===== src/rtl/pulse_detect_multi.sv =====
// Multi-channel edge detector: per-channel synchronizer, glitch filter, mode-selected
// one-cycle event pulse, and saturating event counter with sticky overflow.
module pulse_detect_multi #(
  parameter int unsigned CH          = 4,
  parameter int unsigned SYNC_STAGES = 2,
  parameter int unsigned FILT_LEN    = 3,
  parameter int unsigned CNT_W       = 8
) (
  input  logic                clk,
  input  logic                rst,
  input  logic [CH-1:0]       sig_in,
  input  logic [2*CH-1:0]     mode,
  input  logic                clr_cnt,
  output logic [CH-1:0]       filt_lvl,
  output logic [CH-1:0]       pulse_out,
  output logic [CH*CNT_W-1:0] evt_cnt,
  output logic [CH-1:0]       ovf
);

  localparam int unsigned FC_W = $clog2(FILT_LEN + 1);
  localparam logic [FC_W-1:0]  FC_LAST = FC_W'(FILT_LEN - 1);
  localparam logic [CNT_W-1:0] CNT_MAX = '1;

  localparam logic [1:0] MODE_RISE = 2'b00;
  localparam logic [1:0] MODE_FALL = 2'b01;
  localparam logic [1:0] MODE_BOTH = 2'b10;

  logic [SYNC_STAGES-1:0][CH-1:0] sync_q, sync_d;
  logic [CH-1:0][FC_W-1:0]        fc_q, fc_d;
  logic [CH-1:0]                  filt_q, filt_d;
  logic [CH-1:0]                  lvl_dly_q, lvl_dly_d;
  logic [CH-1:0]                  pulse_q, pulse_d;
  logic [CH-1:0][CNT_W-1:0]       cnt_q, cnt_d;
  logic [CH-1:0]                  ovf_q, ovf_d;

  logic [CH-1:0] sync_o;
  logic [CH-1:0] rise_c, fall_c;

  assign sync_o = sync_q[SYNC_STAGES-1];
  assign rise_c = filt_q & ~lvl_dly_q;
  assign fall_c = ~filt_q & lvl_dly_q;

  // Next-state: synchronizer shift, filter, edge qualification, counters.
  always_comb begin
    sync_d    = {sync_q[SYNC_STAGES-2:0], sig_in};
    fc_d      = fc_q;
    filt_d    = filt_q;
    lvl_dly_d = filt_q;
    pulse_d   = '0;
    cnt_d     = cnt_q;
    ovf_d     = ovf_q;

    for (int i = 0; i < int'(CH); i++) begin
      if (sync_o[i] == filt_q[i]) begin
        fc_d[i] = '0;
      end else if (fc_q[i] == FC_LAST) begin
        filt_d[i] = sync_o[i];
        fc_d[i]   = '0;
      end else begin
        fc_d[i] = fc_q[i] + FC_W'(1);
      end

      // Events come only from a filtered-level transition, so a stale level never pulses.
      pulse_d[i] = (rise_c[i] && ((mode[2*i +: 2] == MODE_RISE) || (mode[2*i +: 2] == MODE_BOTH)))
                || (fall_c[i] && ((mode[2*i +: 2] == MODE_FALL) || (mode[2*i +: 2] == MODE_BOTH)));

      // Clear wins over saturation, but a coincident event is still counted.
      if (clr_cnt) begin
        cnt_d[i] = pulse_d[i] ? CNT_W'(1) : '0;
        ovf_d[i] = 1'b0;
      end else if (pulse_d[i]) begin
        if (cnt_q[i] == CNT_MAX) begin
          ovf_d[i] = 1'b1;
        end else begin
          cnt_d[i] = cnt_q[i] + CNT_W'(1);
        end
      end
    end
  end

  // State registers with synchronous reset.
  always_ff @(posedge clk) begin
    if (rst) begin
      sync_q    <= '0;
      fc_q      <= '0;
      filt_q    <= '0;
      lvl_dly_q <= '0;
      pulse_q   <= '0;
      cnt_q     <= '0;
      ovf_q     <= '0;
    end else begin
      sync_q    <= sync_d;
      fc_q      <= fc_d;
      filt_q    <= filt_d;
      lvl_dly_q <= lvl_dly_d;
      pulse_q   <= pulse_d;
      cnt_q     <= cnt_d;
      ovf_q     <= ovf_d;
    end
  end

  assign filt_lvl  = filt_q;
  assign pulse_out = pulse_q;
  assign evt_cnt   = cnt_q;
  assign ovf       = ovf_q;

endmodule


===== config.mk =====
export PLATFORM = ihp-sg13g2
export DESIGN_NAME = pulse_detect_multi
export DESIGN_NICKNAME = d
export VERILOG_FILES = /design/src/rtl/pulse_detect_multi.sv
export SDC_FILE = /design/constraint.sdc
export NUM_CORES = 1
export LEC_CHECK = 0
export BUFFER_PORTS_ARGS = -buffer_cell sg13g2_buf_2
export CORE_UTILIZATION = 35
export DETAILED_ROUTE_END_ITERATION = 10
export GPL_ROUTABILITY_DRIVEN = 1
export GPL_TIMING_DRIVEN = 1
export PLACE_DENSITY = 0.64
export SLEW_MARGIN = 10
export SYNTH_ARGS = -nofsm -noshare
export SYNTH_HDL_FRONTEND = slang
export SYNTH_SLANG_ARGS = --single-unit

===== constraint.sdc =====
create_clock -name clk -period 1.65 [get_ports clk]
set_input_delay 0.165 -clock clk [delete_from_list [all_inputs] [get_ports clk]]
set_output_delay 0.165 -clock clk [all_outputs]
set_load 0.01 [all_outputs]

==> flow_metrics.py, run 1 <==
metrics = {
    "setup_path": {
        "start_kind": "flop",
        "end_kind": "flop",
        "reg2reg_depth": 5,
        "path_max_fanout": 8,
        "crit_arrival_ns": 1.32,
        "critPathKind": "reg -> reg",
        "required_ns": 1.83,
        "reg2reg_from": "filt_lvl[1]",
        "r2r_setup_slack_ns": 0.52,
        "r2r-end": "evt_cnt[11]",
    },
    "clock_tree": {
        "cts-buffers-inserted": 17,
        "clock_latency_ns": 0.34,
        "tritoncts": "done",
        "htreeDepth": 4,
        "clk_pin_slew_ns": 0.03,
        "clockBufferDepth": 2,
        "cts_sinks": 64,
        "cts-root-buf": "buf_4",
        "cts_setup_buffers": 0,
    },
    "die": {
        "die_h_um": 162,
        "start_util": 0.356,
        "pin_count": 59,
        "die_area_mm2": 0.0261,
        "taps": 0,
        "rows": 33,
        "die_w_um": 162,
        "core_mm2": 0.0157,
    },
    "drt": {
        "ant_nets": 0,
        "wirelength_mm": 10.0,
        "wl_metal3_mm": 4.31,
        "metal4_length_um": 131,
        "via_per_inst": 5.51,
        "drt_iter0_drc": 124,
        "drt-wirelength-per-cell_um": 21.6,
        "drc": 0,
        "wl_metal2_mm": 5.59,
        "via_count": 2556,
        "first_pass_iters": 4,
    },
    "pwr": {
        "seqPwrFrac": 0.633,
        "p_switching_w": 0.000471,
        "pwr_density_cell_mw_per_mm2": 476,
        "p_int_w": 0.00287,
        "pwr-share-clk": 0.344,
        "p_leak_nw": 581,
        "ir_drop_uv": 6920,
        "swShare": 0.141,
        "combPwrFrac": 0.024,
    },
    "placed_design": {
        "portBuffers": 58,
        "post-place-cells": 442,
        "place_ws_ns": 0.512,
        "place.gp.congestion": 0.487,
        "dp_hpwl_mm": 7.57,
    },
    "timing": {
        "rsz0062_at_grt": "no",
        "hold_viol_final": 0,
        "worst_pin_slew_ns": 0.308,
        "clock_skew_ns": 0.00815,
        "fmax_mhz": 882,
        "setup_viol": 0,
        "period_minus_slack_ns": 1.13,
        "maxSlewHeadroom": 0.877,
        "fin_setup_tns_ns": 0,
        "drv_fanout": 1,
        "finalCritPeriodShare": 0.687,
        "fin_ws_ns": 0.516,
        "fin_hold_ws_ns": 0.195,
        "drv_slew": 0,
    },
    "synthesis": {
        "yosysMostFrequentCell": "dfrbpq_1",
        "syn_area_per_cell_um2": 17.6,
        "ys_ff_latch": 64,
        "synth_top_area_frac": 0.559,
        "syn-instance-count": 318,
        "ys_seq_area_frac": 0.559,
        "synth_top_cells_by_count": "dfrbpq_1, o21ai_1, inv_1, nor2b_1",
        "syn_area_mm2": 0.00561,
        "post_synth_num_cell_types": 30,
        "synthTopCellsByArea": "dfrbpq_1, o21ai_1, nor2b_1, inv_1, a21oi_1",
        "synth_top_area_cell": "dfrbpq_1",
        "ys.flop_type": "dfrbpq_1",
        "ys.warnings.count": 1,
    },
    "run": {
        "maxCapViolations": 0,
    },
    "hold_path": {
        "whs_endpoint": "evt_cnt[13]",
        "hold_depth": 3,
        "hp-class": "in -> reg",
        "min_from": "clr_cnt",
    },
    "status": {
        "outcome": "finished, violations left",
        "violations": "max-fanout violations",
    },
    "cells_and_area": {
        "final_core_util": 0.446,
        "drive_above_1_share": 0.168,
        "instances_no_fill": 464,
        "num_antenna_cells": 0,
        "final_nets": 481,
        "area_growth_pct": 25.2,
    },
    "global_routing": {
        "grt_max_degree": 17,
        "grt_pass1_wl_mm": 16.0,
        "grt-ovfl-total": 0,
        "antenna_found_initial": 0,
        "globalRouteTotalUtil": 0.0545,
        "grt_pass1_vias": 2548,
    },
}
==> power by group through the flow <==
stage	registers (W)	clock network [W]	logic, W
finish	0.00211	0.00115	0.0000792
global route	0.00211	0.00125	0.0000900
CTS	0.00211	0.00118	0.0000762
detailed placement	0.00213	0	0.0000703
global placement	0.00213	0	0.0000687
floorplan	0.00213	0	0.0000451
==> state kept, by name, indices dropped and copies added (netlist names) <==
register / flops
filt_lvl: 4
evt_cnt: 32
sync_d: 4
pulse_out: 4
ovf: 4
lvl_dly_q: 4
sync_o: 4
fc_q: 8
==> layout make-up <==
class	instances	area, µm²
Fill cell	933	8730
Sequential cell	64	3140
Multi-Input combinational cell	214	2160
Timing Repair Buffer	77	713
Tie cell	64	464
Clock buffer	17	392
Inverter	28	152
==> logic make-up (layout without fill, tap and decap cells) <==
family / count (synthesis) / after routing / synth area share
buffers and inverters: 39 / 122 / 0.0534
XOR/XNOR: 8 / 8 / 0.0207
other: 1 / 64 / 0.00129
AND/OR/NAND/NOR: 138 / 138 / 0.239
flip-flops: 64 / 64 / 0.559
AO/OA/AOI/OAI: 64 / 64 / 0.114
multiplexers: 4 / 4 / 0.0129
==> worst max path at each step <==
stage,from,to,slack (ns),cells after the start
CTS,filt_lvl[1],evt_cnt[11],0.52,5
global placement,mode[4],evt_cnt[22],0.53,6
detailed placement,mode[6],evt_cnt[30],0.51,6
floorplan,evt_cnt[9],evt_cnt[14],0.71,3
finish,filt_lvl[1],evt_cnt[11],0.52,5
global route,filt_lvl[1],evt_cnt[11],0.40,5
==> layout by cell type (no fill, tap or decap), drive strengths merged, types with 12 or more instances in the layout <==
master | synthesis | final
o21ai | 36 | 36
buf | 11 | 89
inv | 28 | 28
a21oi | 14 | 14
tiehi | 1 | 64
nor2b | 28 | 28
dfrbpq | 64 | 64
nor2 | 17 | 17
nor3 | 12 | 12
nand2 | 16 | 16
==> critical path, cell delays in order (launching register included) <==
cell and delay (ns):
dfrbpq_1 0.26, nor2b_1 0.06, a22oi_1 0.23, buf_1 0.21
nor2_1 0.09, a221oi_1 0.14
==> through the flow <==
stage                     instance area (µm²)  total power (W)
after detailed placement                 6550          0.00221
after CTS                                7010          0.00337
after floorplan                          6060          0.00218
after global routing                     7020          0.00345
final                                    7020          0.00334
after global placement                   6550          0.00220
==> metal layers <==
metal / global-route usage / vias to the layer above / share of wire
Metal4: 0.000521 / 0 / 0.013
Metal3: 0.0836 / 44 / 0.43
Metal5: 0 / - / 0
Metal2: 0.141 / 1120 / 0.56
Metal1: - / 1392 / -
==> repair_timing <==
| action | in CTS | in global routing |
|---|---|---|
| endpoints found under the setup margin | 0 | 0 |
| hold buffers | 4 | 1 |
| resized for setup | 0 | 0 |
| hold endpoints to repair | 4 | 3 |
Power figures use the tool's default switching activity.
==> run 2: changes to the inputs <==
==> constraint.sdc (replaced) <==
create_clock -name clk -period 1.07 [get_ports clk]
set_input_delay 0.107 -clock clk [delete_from_list [all_inputs] [get_ports clk]]
set_output_delay 0.107 -clock clk [all_outputs]
set_load 0.01 [all_outputs]
==> flow_metrics.py, run 2 (same netlist as run 1, synthesis figures left out) <==
metrics = {
    "timing": {
        "hold_viol_final": 0,
        "finalCritPeriodShare": 0.922,
        "fin_hold_ws_ns": 0.141,
        "period_minus_slack_ns": 0.986,
        "setup_viol": 0,
        "maxSlewHeadroom": 0.879,
        "worst_pin_slew_ns": 0.303,
        "clock_skew_ns": 0.00322,
        "drv_slew": 0,
        "fmax_mhz": 1010,
        "rsz0062_at_grt": "yes",
        "drv_fanout": 1,
    },
    "cells_and_area": {
        "most-common-layout-cells": "buf_2, tiehi, dfrbpq_1, buf_1, o21ai_1",
        "largest_reg_flops": 32,
        "drive_above_1_share": 0.171,
        "area_growth_pct": 31.5,
        "final_common_cell": "buf_2",
        "final_cell_area_mm2": 0.00737,
        "num_antenna_cells": 0,
        "final_nets": 526,
    },
    "clock_tree": {
        "clk_pin_slew_ns": 0.03,
        "cts-root-buf": "buf_4",
        "tritoncts": "done",
        "htreeDepth": 4,
        "cts_sinks": 64,
        "cts-buffers-inserted": 17,
        "clock_latency_ns": 0.33,
        "clockBufferDepth": 2,
    },
    "drt": {
        "drc": 0,
        "ant_nets": 0,
        "via_count": 2693,
        "drt-wirelength-per-cell_um": 20.8,
        "first_pass_iters": 4,
        "wirelength_mm": 10.6,
        "drt_iter0_drc": 140,
        "via_per_inst": 5.29,
    },
    "status": {
        "violations": "max-fanout violations",
        "outcome": "finished, violations left",
    },
    "die": {
        "rows": 33,
        "core_mm2": 0.0157,
        "pin_count": 59,
        "taps": 0,
        "start_util": 0.356,
        "die_area_mm2": 0.0261,
        "die_h_um": 162,
        "die_w_um": 162,
    },
    "pwr": {
        "power.total_w": 0.00515,
        "pwr_density_cell_mw_per_mm2": 699,
        "p_int_w": 0.00443,
        "p_switching_w": 0.000720,
        "seqPwrFrac": 0.633,
        "ir_drop_uv": 9630,
        "p_leak_nw": 555,
        "pwr-share-clk": 0.343,
        "combPwrFrac": 0.024,
        "swShare": 0.140,
    },
    "global_routing": {
        "grt_max_degree": 17,
        "globalRouteTotalUtil": 0.0575,
        "antenna_found_initial": 0,
        "grt_pass1_wl_mm": 17.2,
        "grt-ovfl-total": 0,
        "grt_pass1_vias": 2778,
    },
    "setup_path": {
        "end_kind": "flop",
        "crit_arrival_ns": 1.18,
        "cp_top_family": "compound AO/OA/AOI/OAI gates",
        "reg2reg_depth": 5,
        "r2r_setup_slack_ns": 0.08,
        "max_stage_delay_ns": 0.25,
        "start_kind": "flop",
        "r2r-end": "evt_cnt[10]",
        "required_ns": 1.27,
        "path_buf_inv": 1,
        "critPathKind": "reg -> reg",
        "reg2reg_from": "lvl_dly_q[1]",
        "path_max_fanout": 8,
        "path_cells": "nor2b_1 > a22oi_1 > buf_1 > o21ai_1 > a21oi_1",
        "slowest_stage": "a22oi_1",
    },
    "hold_path": {
        "hold_depth": 4,
        "min_from": "clr_cnt",
        "whs_endpoint": "evt_cnt[11]",
        "hp-class": "in -> reg",
    },
    "placed_design": {
        "place.gp.congestion": 0.485,
        "dp_hpwl_mm": 8.12,
        "portBuffers": 58,
        "dpl-instance-area_mm2": 0.00681,
    },
    "run": {
        "maxCapViolations": 0,
    },
}
==> run 2: cell type report <==
| class | count | area, µm² |
|---|---|---|
| fill | 956 | 8380 |
| sequential | 64 | 3140 |
| multi-input combinational | 214 | 2160 |
| timing repair buffer | 122 | 1060 |
| tie | 64 | 464 |
| clock buffer | 17 | 392 |
| inverter | 28 | 152 |
==> run 2: worst max-delay path by stage <==
stage	from	to	slack (ns)	cells after the start
floorplan	evt_cnt[9]	evt_cnt[14]	0.13	3
global placement	filt_lvl[3]	evt_cnt[27]	0.02	5
detailed placement	filt_lvl[3]	evt_cnt[27]	-0.01	5
CTS	filt_lvl[2]	evt_cnt[22]	0.03	5
global route	filt_lvl[3]	evt_cnt[27]	-0.04	5
finish	lvl_dly_q[1]	evt_cnt[10]	0.08	5
==> run 2: metrics by stage <==
step                TNS [ns]  instances  utilization  worst slack, ns
CTS                        0        502        0.464           0.0306
finish                     0        509        0.468           0.0838
floorplan                  0        381            -            0.131
detailed placement   -0.0143        478        0.433          -0.0143
global placement           0        478        0.433           0.0151
global route         -0.0566        509        0.468          -0.0445
==> run 2: timing repair <==
item,in CTS,in global routing
pin swaps,1,7
endpoints found under the setup margin,1,9
resized for setup,0,5
hold buffers,5,0
setup buffers,2,7
cloned,0,0
hold endpoints to repair,6,0
==> run 2: routing by layer <==
layer   vias to the layer above  GRT usage  share of wire  wire (µm)
Metal1                     1483          -              -          -
Metal2                     1173      0.147           0.56       5900
Metal3                       37     0.0896           0.43       4550
Metal4                        0          0          0.012        129
Metal5                        -          0              0          0
==> run 2: power groups by stage <==
stage,combinational (W),clock [W],sequential (W)
global placement,0.000109,0,0.00329
floorplan,0.0000695,0,0.00329
global route,0.000141,0.00191,0.00326
finish,0.000124,0.00176,0.00326
CTS,0.000122,0.00182,0.00326
detailed placement,0.000110,0,0.00329
==> run 2: tightest hold or removal path: cells and delay by family <==
kind,cells,cell delay (ns)
AO/OA/AOI/OAI,2,0.09
buffers and inverters,1,0.12
AND/OR/NAND/NOR,1,0.12
==> run 3: changes to the inputs <==
--- a/config.mk
+++ b/config.mk
@@ -6,6 +6,7 @@
 export NUM_CORES = 1
 export LEC_CHECK = 0
 export BUFFER_PORTS_ARGS = -buffer_cell sg13g2_buf_2
+export CORE_ASPECT_RATIO = 1.5
 export CORE_UTILIZATION = 35
 export DETAILED_ROUTE_END_ITERATION = 10
 export GPL_ROUTABILITY_DRIVEN = 1
==> flow_metrics.py, run 3 (same netlist as run 1, synthesis figures left out) <==
metrics = {
    "drt": {
        "via_count": 2693,
        "wl_metal3_mm": 4.19,
        "first_pass_iters": 4,
        "drt_iter0_drc": 119,
        "drc": 0,
        "route.top_layer_used": "Metal4",
        "ant_nets": 0,
        "wirelength_mm": 10.7,
        "wl_metal2_mm": 6.34,
        "drt-wirelength-per-cell_um": 21.0,
        "metal4_length_um": 188,
        "via_per_inst": 5.27,
    },
    "setup_path": {
        "path_max_fanout": 6,
        "path_buf_inv": 1,
        "path_cells": "nor2b_1 > a22oi_1 > buf_1 > or3_1 > a221oi_1",
        "required_ns": 1.22,
        "crit_arrival_ns": 1.16,
        "r2r_setup_slack_ns": 0.06,
        "critPathKind": "reg -> reg",
        "slowest_stage": "dfrbpq_1",
        "start_kind": "flop",
        "cp_top_family": "compound AO/OA/AOI/OAI gates",
        "end_kind": "flop",
        "r2r-end": "evt_cnt[30]",
        "reg2reg_from": "lvl_dly_q[3]",
        "max_stage_delay_ns": 0.18,
        "crit_path_start": "lvl_dly_q[3]",
        "reg2reg_depth": 5,
    },
    "timing": {
        "drv_slew": 0,
        "fmax_mhz": 995,
        "maxSlewHeadroom": 0.906,
        "drv_fanout": 1,
        "finalCritPeriodShare": 0.939,
        "period_minus_slack_ns": 1.01,
        "fin_setup_tns_ns": 0,
        "hold_viol_final": 0,
        "clock_skew_ns": 0.00598,
        "setup_viol": 0,
        "worst_pin_slew_ns": 0.236,
    },
    "hold_path": {
        "min_from": "clr_cnt",
        "whs_endpoint": "evt_cnt[29]",
        "hp-class": "in -> reg",
        "hold_depth": 3,
    },
    "die": {
        "pin_count": 59,
        "core_mm2": 0.0155,
        "die_area_mm2": 0.0263,
        "taps": 0,
        "start_util": 0.361,
        "die_h_um": 190,
        "rows": 40,
        "die_w_um": 138,
    },
    "pwr": {
        "pwr-share-clk": 0.474,
        "seqPwrFrac": 0.506,
        "p_leak_nw": 530,
        "p_int_w": 0.00555,
        "ir_drop_uv": 8400,
        "swShare": 0.140,
        "pwr_density_cell_mw_per_mm2": 828,
        "combPwrFrac": 0.020,
        "p_switching_w": 0.000902,
    },
    "placed_design": {
        "post-place-cells": 476,
        "place.gp.congestion": 0.507,
        "dpl-instance-area_mm2": 0.00682,
        "dp_hpwl_mm": 8.19,
        "portBuffers": 58,
    },
    "clock_tree": {
        "tritoncts": "done",
        "cts-root-buf": "buf_8",
        "clockBufferDepth": 2,
        "cts_sinks": 64,
        "cts-buffers-inserted": 17,
        "htreeDepth": 4,
        "clock_latency_ns": 0.29,
        "clk_pin_slew_ns": 0.03,
    },
    "global_routing": {
        "grt_max_degree": 17,
        "globalRouteTotalUtil": 0.0597,
        "grt_pass1_wl_mm": 17.3,
        "antenna_found_initial": 0,
        "grt-ovfl-total": 0,
        "grt_pass1_vias": 2711,
    },
    "cells_and_area": {
        "final_nets": 528,
        "area_growth_pct": 38.9,
        "largest_reg_flops": 32,
        "final_cell_area_mm2": 0.00779,
        "most-common-layout-cells": "tiehi, buf_2, dfrbpq_1, buf_1, o21ai_1",
        "num_antenna_cells": 0,
        "drive_above_1_share": 0.174,
        "instances_no_fill": 511,
    },
    "status": {
        "outcome": "finished, violations left",
        "violations": "max-fanout violations",
    },
    "run": {
        "maxCapViolations": 0,
    },
}
==> run 3: changes by cell type in the layout (fill, tap and decap cells not counted), sizes merged <==
cell and change:
buf +2
==> run 3: power by group through the flow <==
stage	combinational (W)	clock, W	sequential [W]
global route	0.000149	0.00323	0.00326
CTS	0.000122	0.00312	0.00326
detailed placement	0.000110	0	0.00329
finish	0.000131	0.00305	0.00327
floorplan	0.0000695	0	0.00329
global placement	0.000107	0	0.00329
==> run 3: how the worst max path moves through the flow <==
stage | to | depth (start not counted)
2_1_floorplan | evt_cnt[14] | 3
3_3_place_gp | evt_cnt[13] | 7
3_5_place_dp | evt_cnt[29] | 5
4_1_cts | evt_cnt[29] | 5
5_1_grt | evt_cnt[30] | 5
6_report | evt_cnt[30] | 5
==> run 3: final cells by class <==
type,count,area (µm²)
Sequential cell,64,3140
Multi-Input combinational cell,214,2160
Inverter,28,152
Clock buffer,17,749
Fill cell,895,7750
Timing Repair Buffer,124,1120
Tie cell,64,464
==> run 3: through the flow <==
step	util	hold WS [ns]	setup slack (ns)	total power, W
3_5_place_dp	0.439	0.250	0.0419	0.00340
6_report	0.501	0.132	0.0648	0.00645
3_3_place_gp	0.439	0.249	0.0731	0.00340
4_1_cts	0.493	0.175	0.0162	0.00651
2_1_floorplan	-	0.197	0.131	0.00336
5_1_grt	0.501	0.131	-0.0130	0.00664
==> run 3: timing repair <==
item                                   CTS  global route
setup buffers                            0            13
hold buffers                             5             0
endpoints found under the hold margin    5             0
resized for setup                        0             3
setup endpoints to repair                0            12
==> run 3: metal layers <==
| metal | track usage | vias up |
|---|---|---|
| Metal5 | 0 | - |
| Metal4 | 0.000355 | 0 |
| Metal3 | 0.0832 | 52 |
| Metal2 | 0.166 | 1143 |
| Metal1 | - | 1498 |
==> run 3: tightest hold or removal path: cells and delay by family <==
family | cells | cell delay [ns]
buf+inv | 1 | 0.11
simple gates | 2 | 0.18
